--- src/rtl/fetch_lmsm_stage_if.sv ---
// Fetch-to-decode bundle: redirect/stall control, instruction-memory port and the IF/ID register outputs.
interface fetch_lmsm_stage_if;
  logic        stall;
  logic        redirect;
  logic [15:0] redirect_pc;
  logic [15:0] imem_addr;
  logic [15:0] imem_data;
  logic        modify_ir;
  logic [15:0] ir_out;
  logic [15:0] pc_out;
  logic [15:0] pc_plus1;
  logic        valid_out;
  logic [2:0]  lm_index;
  logic        busy;

  modport slave (
    input  stall, redirect, redirect_pc, imem_data, modify_ir,
    output imem_addr, ir_out, pc_out, pc_plus1, valid_out, lm_index, busy
  );

  modport master (
    output stall, redirect, redirect_pc, imem_data, modify_ir,
    input  imem_addr, ir_out, pc_out, pc_plus1, valid_out, lm_index, busy
  );
endinterface

--- src/rtl/fetch_lmsm_stage.sv ---
// Fetch stage + IF/ID register; re-issues LM/SM once per mask bit while freezing the fetch PC.
module fetch_lmsm_stage #(
  parameter logic [15:0] RESET_PC = 16'h0000,
  parameter logic [15:0] NOP_IR   = 16'hF000
) (
  input  logic               clk,
  input  logic               reset,
  fetch_lmsm_stage_if.slave  bus
);

  typedef enum logic {S_FETCH, S_MULTI} state_t;

  state_t      r_state;
  logic [15:0] r_pc;
  logic [15:0] r_ir;
  logic [15:0] r_pc_out;
  logic [15:0] r_pc_plus1;
  logic        r_valid;
  logic [2:0]  r_lm_index;
  logic        r_busy;

  logic [7:0]  w_mask;
  logic [7:0]  w_mask_rest;
  logic        w_is_lmsm;
  logic        w_lm_more;

  // mask & (mask-1) drops the lowest set bit; non-zero means at least two bits remain
  assign w_mask      = r_ir[7:0];
  assign w_mask_rest = w_mask & (w_mask - 8'd1);
  assign w_is_lmsm   = (r_ir[15:13] == 3'b011);
  assign w_lm_more   = r_valid & w_is_lmsm & bus.modify_ir & (w_mask_rest != 8'd0);

  always_ff @(posedge clk) begin
    if (!reset) begin
      r_pc       <= RESET_PC;
      r_ir       <= NOP_IR;
      r_pc_out   <= 16'h0000;
      r_pc_plus1 <= 16'h0000;
      r_valid    <= 1'b0;
      r_lm_index <= 3'd0;
      r_state    <= S_FETCH;
      r_busy     <= 1'b0;
    end else if (bus.redirect) begin
      r_pc       <= bus.redirect_pc;
      r_ir       <= NOP_IR;
      r_valid    <= 1'b0;
      r_lm_index <= 3'd0;
      r_state    <= S_FETCH;
      r_busy     <= 1'b0;
    end else if (bus.stall) begin
      r_state <= r_state;
    end else if (w_lm_more) begin
      r_ir       <= {r_ir[15:8], w_mask_rest};
      r_lm_index <= r_lm_index + 3'd1;
      r_state    <= S_MULTI;
      r_busy     <= 1'b1;
    end else begin
      r_ir       <= bus.imem_data;
      r_pc_out   <= r_pc;
      r_pc_plus1 <= r_pc + 16'd1;
      r_valid    <= 1'b1;
      r_pc       <= r_pc + 16'd1;
      r_lm_index <= 3'd0;
      r_state    <= S_FETCH;
      r_busy     <= 1'b0;
    end
  end

  assign bus.imem_addr = r_pc;
  assign bus.ir_out    = r_ir;
  assign bus.pc_out    = r_pc_out;
  assign bus.pc_plus1  = r_pc_plus1;
  assign bus.valid_out = r_valid;
  assign bus.lm_index  = r_lm_index;
  assign bus.busy      = r_busy;

endmodule
--- src/flat_wrapper.sv ---
// flat-port wrapper written by rule: the top's interface ports become plain ports
module fetch_lmsm_stage_flat 
#(
  parameter logic [15:0] RESET_PC = 16'h0000,
  parameter logic [15:0] NOP_IR   = 16'hF000
)
  (clk, reset, bus_stall, bus_redirect, bus_redirect_pc, bus_imem_data, bus_modify_ir, bus_imem_addr, bus_ir_out, bus_pc_out, bus_pc_plus1, bus_valid_out, bus_lm_index, bus_busy);
  fetch_lmsm_stage_if bus_i ();
  input  logic clk;
  input  logic reset;
  input wire logic [$bits(bus_i.stall)-1:0] bus_stall;
  input wire logic [$bits(bus_i.redirect)-1:0] bus_redirect;
  input wire logic [$bits(bus_i.redirect_pc)-1:0] bus_redirect_pc;
  input wire logic [$bits(bus_i.imem_data)-1:0] bus_imem_data;
  input wire logic [$bits(bus_i.modify_ir)-1:0] bus_modify_ir;
  output wire logic [$bits(bus_i.imem_addr)-1:0] bus_imem_addr;
  output wire logic [$bits(bus_i.ir_out)-1:0] bus_ir_out;
  output wire logic [$bits(bus_i.pc_out)-1:0] bus_pc_out;
  output wire logic [$bits(bus_i.pc_plus1)-1:0] bus_pc_plus1;
  output wire logic [$bits(bus_i.valid_out)-1:0] bus_valid_out;
  output wire logic [$bits(bus_i.lm_index)-1:0] bus_lm_index;
  output wire logic [$bits(bus_i.busy)-1:0] bus_busy;
  assign bus_i.stall = bus_stall;
  assign bus_i.redirect = bus_redirect;
  assign bus_i.redirect_pc = bus_redirect_pc;
  assign bus_i.imem_data = bus_imem_data;
  assign bus_i.modify_ir = bus_modify_ir;
  assign bus_imem_addr = bus_i.imem_addr;
  assign bus_ir_out = bus_i.ir_out;
  assign bus_pc_out = bus_i.pc_out;
  assign bus_pc_plus1 = bus_i.pc_plus1;
  assign bus_valid_out = bus_i.valid_out;
  assign bus_lm_index = bus_i.lm_index;
  assign bus_busy = bus_i.busy;
  fetch_lmsm_stage #(.RESET_PC(RESET_PC), .NOP_IR(NOP_IR)) u_core (.clk(clk), .reset(reset), .bus(bus_i));
endmodule
--- config.mk ---
export PLATFORM = ihp-sg13g2
export DESIGN_NAME = fetch_lmsm_stage_flat
export DESIGN_NICKNAME = d
export VERILOG_FILES = /design/src/rtl/fetch_lmsm_stage_if.sv /design/src/rtl/fetch_lmsm_stage.sv /design/src/flat_wrapper.sv
export SDC_FILE = /design/constraint.sdc
export NUM_CORES = 1
export LEC_CHECK = 0
export ABC_AREA = 1
export BUFFER_PORTS_ARGS = -buffer_cell sg13g2_buf_2
export CAP_MARGIN = 20
export CORE_MARGIN = 24
export CORE_UTILIZATION = 39
export CTS_CLUSTER_DIAMETER = 120
export DETAILED_ROUTE_END_ITERATION = 10
export GPL_ROUTABILITY_DRIVEN = 0
export HOLD_SLACK_MARGIN = 0.05
export PLACE_DENSITY = 0.68
export SKIP_LAST_GASP = 1
export SYNTH_ARGS = -nofsm -noshare
export SYNTH_HDL_FRONTEND = slang
export SYNTH_SLANG_ARGS = --single-unit
--- constraint.sdc ---
create_clock -name clk -period 1.45 [get_ports clk]
set_input_delay 0.29 -clock clk [delete_from_list [all_inputs] [get_ports clk]]
set_output_delay 0.29 -clock clk [all_outputs]
set_load 0.05 [all_outputs]
==> results of run 1 <==
## worst max path at each step
| stage | from | endpoint | slack (ps) | depth (start not counted) |
|---|---|---|---|---|
| global placement | u_core.bus.ir_out[2] | u_core.bus.ir_out[2] | -20 | 12 |
| detailed placement | u_core.bus.ir_out[1] | u_core.bus.ir_out[2] | -70 | 12 |
| finish | u_core.bus.ir_out[1] | u_core.bus.pc_out[2] | -80 | 12 |
| floorplan | u_core.bus.imem_addr[1] | u_core.bus.imem_addr[14] | -110 | 10 |
| CTS | u_core.bus.ir_out[2] | u_core.bus.imem_addr[5] | -40 | 13 |
| global route | u_core.bus.imem_addr[2] | u_core.bus.imem_addr[15] | -190 | 11 |
## layer usage
layer	track usage	share of wire
Metal5	0	0.00014
Metal4	0.00293	0.022
Metal3	0.110	0.46
Metal2	0.162	0.52
## final cells by class
type / instances / area, µm² / area share
clock buffers: 21 / 421 / 0.0483
clock inverters: 11 / 59.9 / 0.00687
inverters: 46 / 267 / 0.0306
multi-input cells: 237 / 2300 / 0.264
flip-flops and latches: 69 / 3390 / 0.389
tie cells: 69 / 501 / 0.0575
repair buffers: 176 / 1770 / 0.203
## worst register-to-register path, delay by kind of cell, from the launching register on
kind,cells,stage delay [ps]
buffers and inverters,3,330
DFF,1,190
AOI/OAI and AO/OA,3,230
and+or+nand+nor,6,660
## synth_stat cells (2+ instances only)
| master | instances |
|---|---|
| a21oi_1 | 68 |
| a22oi_1 | 15 |
| buf_1 | 11 |
| buf_2 | 2 |
| buf_4 | 3 |
| buf_8 | 3 |
| dfrbpq_1 | 69 |
| inv_1 | 46 |
| nand2_1 | 62 |
| nand2_2 | 3 |
| nand3_1 | 7 |
| nand4_1 | 2 |
| nor2_1 | 25 |
| nor2_2 | 2 |
| nor2b_1 | 4 |
| nor3_1 | 4 |
| nor3_2 | 4 |
| o21ai_1 | 29 |
| xnor2_1 | 6 |
## power groups by stage
stage / Combinational (mW) / Sequential (mW) / Clock (mW)
finish: 0.517 / 2.70 / 1.44
CTS: 0.487 / 2.70 / 1.47
global placement: 0.461 / 2.72 / 0
floorplan: 0.179 / 2.85 / 0
global route: 0.560 / 2.71 / 1.56
detailed placement: 0.467 / 2.73 / 0
## sequential cells by signal, indices dropped and copies added (netlist names)
register,cells
u_core.bus.pc_plus1,16
u_core.bus.lm_index,3
u_core.bus.busy,1
u_core.bus.valid_out,1
u_core.bus.ir_out,16
u_core.bus.imem_addr,16
u_core.bus.pc_out,16
## logic make-up after synthesis
family          count (synthesis)  share of synthesized area
buf+inv                        65                     0.0776
flops                          69                      0.567
other cells                     1                    0.00122
xor+xnor                        7                     0.0170
compound gates                113                      0.177
simple gates                  117                      0.160
## timing repair
item / CTS / global route
pin swaps: 14 / 19
endpoints found under the setup margin: 50 / 68
setup buffers: 20 / 9
resized for setup: 16 / 43
## stage by stage
| stage | hold slack [ps] | util | instances |
|---|---|---|---|
| finish | 130 | 0.584 | 629 |
| global route | 112 | 0.584 | 629 |
| CTS | 116 | 0.565 | 624 |
| detailed placement | 284 | 0.516 | 572 |
| global placement | 276 | 0.516 | 572 |
| floorplan | 378 | - | 440 |
==> results.tsv, run 1 <==
metric	value	unit
TritonCTS clock tree	done	
final hold viol count	0	
DRT Pass-1 Iters	4	
max cap viols	0	
Clk Latency, worst-skew pair	330	ps
DRT iter0 DRCs	162	
Critical Path Sink Type	register	
R2R cell count	12	
Net Sw Frac	0.199	
Setup violations, final	63	
P&R area growth vs syn	46.2	%
Site Rows	32	
critical path's top delay family	simple AND/OR/NAND/NOR gates	
Clock Tree Root	buf_4	
routed len/inst	23.3	µm
post-place instance area	7710	µm²
worst vdd rail ir drop	11.2	mV
class of the worst hold path	input port to register	
slowest cell delay on critical path	190	ps
WHS Endpoint	u_core.bus.ir_out[8]	
initial antenna violation count	0	
Seq cells post-synth	69	
Gate power share	0.111	
Design Area, Final	8710	µm²
most common cell after layout, fill and taps aside	buf_2	
syn_area_per_cell	16.0	µm²
CTS HTree Levels	4	
Slew Viols, Final	0	
RSZ-0062 raised after global routing	true	
Int Pwr	3.73	mW
I/O pin count	106	
failing checks	fanout limit, setup timing	
Worst-path clk slew	30	ps
port bufs	105	
Initial Utilization	0.399	
Worst Path Required	1650	ps
top cell type's share of synthesized area	0.567	
outcome	complete, but fails checks	
antenna-violating nets left	0	
GRT Total Usage	0.0673	
synthesized area	5960	µm²
Synth area leaders	dfrbpq_1 57%, a21oi_1 10%, nand2_1 7.6%	
most frequent cells in the layout	115 x buf_2, 69 x tiehi, 62 x dfrbpq_1	
Post-Place Worst Slack	-65.4	ps
Startpoint Class	register	
Worst EP arrival	1730	ps
CTS Buf Count	17	
min-delay src	bus_imem_data[8]	
Tap Count	0	
CP max FO	7	
Rel. slew slack	0.916	
clock sink total	69	
CP Buf/Inv Count	3	
count of different cell masters after synthesis	26	
Core ar.	14900	µm²
Routed WL	14700	µm
vias in the first global route	3285	
post-synthesis sequential area ratio	0.567	
Worst R2R Setup Slack	-80	ps
P_leak	441	nW
Worst Tran Pin Value	211	ps
Final Critical Period	1530	ps
Worst R2R Start	u_core.bus.ir_out[1]	
ant diodes	0	
Die Width	172	µm
DRC Markers	0	
fill count	827	
Pwr Density	534	nW/µm²
reg2reg end	u_core.bus.pc_out[2]	
grt ovf	0	
part of the power in the clock network	0.308	
crit-path cells	nor3_2, buf_2, a21oi_2, nor4_2, nand3_1, nand2_2, nand2_2, nor2_2, buf_8, buf_2, o21ai_1, a21oi_1	
Max clock buf depth	2	
largest net degree at the start of global routing	17	
Critical-path top delay cell	dfrbpq_2	
die footprint	29500	µm²
Max Freq	0.654	GHz
crit path kind	register to register	
Yosys warnings	1	
Worst Skew	7.70	ps
drt via density	5.03	
Tot Pwr	4.65	mW
main flop type after synthesis	dfrbpq_1	
Final Cycle Share	1.05	
WHS Path Cells	3	
WL Metal4	327	µm
final setup margin	-79.6	ps
P_sw	0.927	mW
sequential share of power	0.581	
layout net count	653	
WL Metal2	7560	µm
share of layout cells above drive strength 1	0.335	
max-fanout violation count	1	
Mapped Cells	372	
Metal3 wire len	6770	µm
Synth area leader	dfrbpq_1	
TNS Setup	-2990	ps
global-route wire length before repair	21800	µm
DP HPWL	11500	µm
cts hold-fix bufs	0	
vias	3167	
Die H	172	µm
(Power assumes the default switching activity.)
==> run 2, diff against run 1 <==
--- a/config.mk
+++ b/config.mk
@@ -19,3 +19,4 @@
 export SYNTH_ARGS = -nofsm -noshare
 export SYNTH_HDL_FRONTEND = slang
 export SYNTH_SLANG_ARGS = --single-unit
+export TNS_END_PERCENT = 5
==> run 2 against run 1 <==
The run still ends with fanout limit, setup timing unresolved. Critical path type unchanged. Combinational power shrank 7.2%. Cell count shrank 2.1%. Sequential power is essentially flat. Via count shrank 1.7%. Final area shrank 4.8%.
==> results.tsv, run 2 (same netlist as run 1, synthesis figures left out) <==
metric	value	unit
Max Freq	0.641	GHz
Critical Path Sink Type	register	
Core ar.	14900	µm²
P_leak	455	nW
DRT iter0 DRCs	168	
Startpoint Class	register	
grt ovf	0	
global-route wire length before repair	21700	µm
Pwr Density	558	nW/µm²
share of layout cells above drive strength 1	0.253	
initial antenna violation count	0	
final setup margin	-111	ps
class of the worst hold path	input port to register	
I/O pin count	106	
Worst R2R Start	u_core.bus.ir_out[0]	
cts hold-fix bufs	0	
Site Rows	32	
Metal4 GRT Util	0.000309	
CP startpoint	u_core.bus.ir_out[0]	
Worst EP arrival	1760	ps
global routing usage on Metal2	0.161	
GR Util Metal3	0.111	
vias	3113	
P&R area growth vs syn	39.1	%
Clock Tree Root	buf_4	
Slew Viols, Final	0	
TritonCTS clock tree	done	
most common cell after layout, fill and taps aside	buf_2	
RSZ-0062 raised after global routing	true	
largest net degree at the start of global routing	17	
outcome	complete, but fails checks	
DP HPWL	11700	µm
min-delay src	bus_imem_data[8]	
failing checks	fanout limit, setup timing	
Final Cycle Share	1.08	
Routed WL	14300	µm
FF+latch area	3390	µm²
Worst-path clk slew	30	ps
ant diodes	0	
CP max FO	7	
post-route insts no fill	616	
drt via density	5.05	
DRC Markers	0	
WHS	122	ps
worst vdd rail ir drop	7.77	mV
GRT Total Usage	0.0668	
max-fanout violation count	1	
Worst Tran Pin Value	192	ps
Initial Utilization	0.399	
crit path kind	register to register	
CTS Buf Count	17	
TNS Setup	-3770	ps
Setup violations, final	55	
CTS HTree Levels	4	
max cap viols	0	
Worst Skew	5.37	ps
Placed Cells	582	
Worst Path Required	1650	ps
Clk Latency, worst-skew pair	330	ps
clock sink total	69	
Most Used Layer, Global Route	Metal2	
die footprint	29500	µm²
most frequent cells in the layout	106 x buf_2, 69 x tiehi, 67 x a21oi_1	
fill count	873	
Final Critical Period	1560	ps
layout net count	640	
final hold viol count	0	
Tot Pwr	4.63	mW
DRT Pass-1 Iters	6	
Die Width	172	µm
vias in the first global route	3297	
Rel. slew slack	0.924	
antenna-violating nets left	0	
Tap Count	0	
routed len/inst	23.2	µm
Die H	172	µm
Multi-input gate area	2130	µm²
Max clock buf depth	2	
port bufs	105	
run 2: stage by stage:
stage / setup slack (ps) / utilization / cell area, µm²
global placement: -21.2 / 0.515 / 7680
detailed placement: -131 / 0.515 / 7680
floorplan: -114 / - / 6470
global route: -240 / 0.556 / 8290
finish: -111 / 0.556 / 8290
CTS: -91.6 / 0.548 / 8170
run 2: what timing repair did:
| item | in CTS | in global routing |
|---|---|---|
| endpoints found under the setup margin | 62 | 68 |
| setup buffers | 1 | 1 |
| pin swaps | 2 | 7 |
| resized for setup | 2 | 16 |
run 2: cell type report:
class | instances | area share
clock buffer | 21 | 0.0508
clock inverter | 11 | 0.00722
inverter | 46 | 0.0306
multi-input combinational | 237 | 0.256
sequential | 69 | 0.409
tie | 69 | 0.0604
timing repair buffer | 163 | 0.185
run 2: path summary, 6_finish.rpt:
path	end	slack (ps)	depth (start not counted)
max	u_core.bus.pc_out[3]	-110	13
min reg2reg	u_core.bus.ir_out[10]	290	2
min	u_core.bus.ir_out[8]	120	3
max reg2reg	u_core.bus.pc_out[3]	-110	13
run 2: per-layer routing:
metal   vias up  wire length, µm
Metal1     1696                -
Metal2     1383             7460
Metal3       34             6690
Metal4        0              155
Metal5        -                0
run 2: critical path, stage by stage (launching register included):
cell      delay, ps
dfrbpq_2        190
nor3_2          140
nand2_2          70
nor2_2           80
nand2_2          60
o21ai_1         120
nand3_1         130
nand2_2          60
nand2_2          70
nor2_2          140
buf_8           130
buf_8            80
o21ai_1          70
a21oi_1         100
run 2: power breakdown:
group          internal [mW]  switching [mW]  total, mW
registers               2.66          0.0342       2.70
clock network          0.885           0.567       1.45
logic                  0.156           0.324      0.480
total                   3.70           0.926       4.63
==> run 3, diff against run 2 <==
--- a/config.mk
+++ b/config.mk
@@ -8,6 +8,7 @@
 export ABC_AREA = 1
 export BUFFER_PORTS_ARGS = -buffer_cell sg13g2_buf_2
 export CAP_MARGIN = 20
+export CORE_ASPECT_RATIO = 1.1
 export CORE_MARGIN = 24
 export CORE_UTILIZATION = 39
 export CTS_CLUSTER_DIAMETER = 120
==> run 3 against run 2 <==
The run still ends with fanout limit, setup timing unresolved. Sequential share of layout area fell by 0.17 points. Largest cell class unchanged. Power fell by 0.29%. Maximum frequency rose by 0.89%. Core utilization rose by 1.2 points.
==> results.tsv, run 3 (same netlist as run 1, synthesis figures left out) <==
metric	value	unit
DRT Pass-1 Iters	4	
Finished Core Util	0.568	
GRT Total Usage	0.0659	
Tot Pwr	4.62	mW
Setup violations, final	47	
FF+latch area	3390	µm²
Max clock buf depth	2	
antenna-violating nets left	0	
P&R area growth vs syn	39.7	%
Worst Path Required	1660	ps
largest net degree at the start of global routing	17	
Worst Tran Pin Value	200	ps
Worst EP arrival	1760	ps
Die Width	166	µm
CTS Buf Count	17	
ant diodes	0	
Int Pwr	3.70	mW
critical path's top delay family	simple AND/OR/NAND/NOR gates	
Clock Tree Root	buf_4	
grt ovf	0	
Rel. slew slack	0.920	
Startpoint Class	register	
Clk Latency, worst-skew pair	330	ps
port bufs	105	
RSZ-0062 raised after global routing	true	
vias	3113	
CP Buf/Inv Count	1	
Pwr Density	555	nW/µm²
CTS HTree Levels	4	
P_leak	440	nW
CP startpoint	u_core.bus.ir_out[0]	
crit-path cells	nor3_2, nand2_1, nor2_2, nand2_2, o21ai_1, nand3_1, nand2_2, nand2_2, nor2_2, buf_8, nand3_1, nor2b_1, nor2_1	
part of the power in the clock network	0.311	
vias in the first global route	3314	
sequential share of power	0.585	
die footprint	29500	µm²
DRT iter0 DRCs	162	
min-delay src	bus_imem_data[8]	
DP HPWL	11700	µm
final setup margin	-97.5	ps
I/O pin count	106	
Net Sw Frac	0.198	
outcome	complete, but fails checks	
Slew Viols, Final	0	
WL Metal2	7650	µm
most frequent cells in the layout	110 x buf_2, 69 x tiehi, 68 x a21oi_1	
Critical Path Sink Type	register	
crit path kind	register to register	
Gate power share	0.104	
Final Critical Period	1550	ps
Core ar.	14700	µm²
most common cell after layout, fill and taps aside	buf_2	
Worst Skew	7.00	ps
Worst R2R Start	u_core.bus.ir_out[0]	
DRC Markers	0	
slowest cell delay on critical path	180	ps
max cap viols	0	
Tap Count	0	
CP max FO	8	
WL Metal4	229	µm
max-fanout violation count	1	
P_sw	0.913	mW
fill count	830	
Max Freq	0.646	GHz
routed len/inst	23.2	µm
class of the worst hold path	input port to register	
Routed WL	14400	µm
layout net count	646	
Worst-path clk slew	30	ps
most used cell along the critical path	nand2_2	
final hold viol count	0	
cts hold-fix bufs	0	
Site Rows	33	
failing checks	fanout limit, setup timing	
Critical-path top delay cell	dfrbpq_2	
share of layout cells above drive strength 1	0.259	
worst vdd rail ir drop	15.2	mV
Metal3 wire len	6550	µm
Initial Utilization	0.406	
clock sink total	69	
global-route wire length before repair	21800	µm
TritonCTS clock tree	done	
Multi-input gate area	2130	µm²
drt via density	5.00	
Final Cycle Share	1.07	
initial antenna violation count	0	
Die H	178	µm
run 3: layer usage:
metal   global-route usage  vias up  part of all wire
Metal1                   -     1701                 -
Metal4                   0        0             0.016
Metal5                   0        -                 0
Metal2               0.159     1364              0.53
Metal3               0.110       48              0.45
run 3: power by group through the flow:
stage	combinational, mW	sequential, mW	clock, mW
3_3_place_gp	0.452	2.72	0
5_1_grt	0.522	2.71	1.57
2_1_floorplan	0.160	2.85	0
4_1_cts	0.457	2.70	1.48
3_5_place_dp	0.456	2.73	0
6_report	0.479	2.70	1.44
run 3: area by class of cell:
| type | count | area share |
|---|---|---|
| clock buffers | 21 | 0.0506 |
| clock inverters | 11 | 0.00719 |
| inverters | 46 | 0.0305 |
| multi-input cells | 237 | 0.256 |
| flip-flops and latches | 69 | 0.407 |
| tie cells | 69 | 0.0601 |
| repair buffers | 169 | 0.188 |
run 3: worst register-to-register path, stage delays in order, from the launching register on:
cell and delay (ps):
dfrbpq_2 180, nor3_2 110, nand2_1 90, nor2_2 80, nand2_2 60, o21ai_1 120
nand3_1 120, nand2_2 50, nand2_2 70, nor2_2 150, buf_8 120, nand3_1 110
nor2b_1 100, nor2_1 50
run 3: path summary, 6_finish.rpt:
kind / endpoint / slack (ps) / cells after the start
hold / removal: u_core.bus.ir_out[8] / 130 / 3
setup reg to reg: u_core.bus.imem_addr[12] / -100 / 13
hold reg to reg: u_core.bus.ir_out[11] / 290 / 2
setup / recovery: u_core.bus.imem_addr[12] / -100 / 13
run 3: what timing repair did:
action	CTS	global route
setup buffers	0	16
setup endpoints to repair	52	67
pin swaps	0	13
gates cloned	0	0
hold endpoints to repair	0	0
resized for setup	1	17
run 3: per-stage QoR:
step	setup TNS, ps	cells	hold slack, ps	area (µm²)	setup WS, ps
after floorplan	-3060	440	378	6470	-114
after global placement	-855	574	275	7640	-61.3
after detailed placement	-2480	574	287	7640	-91.9
after CTS	-892	606	110	8120	-59.2
after global routing	-8570	622	97.8	8330	-175
final	-2770	622	128	8330	-97.5
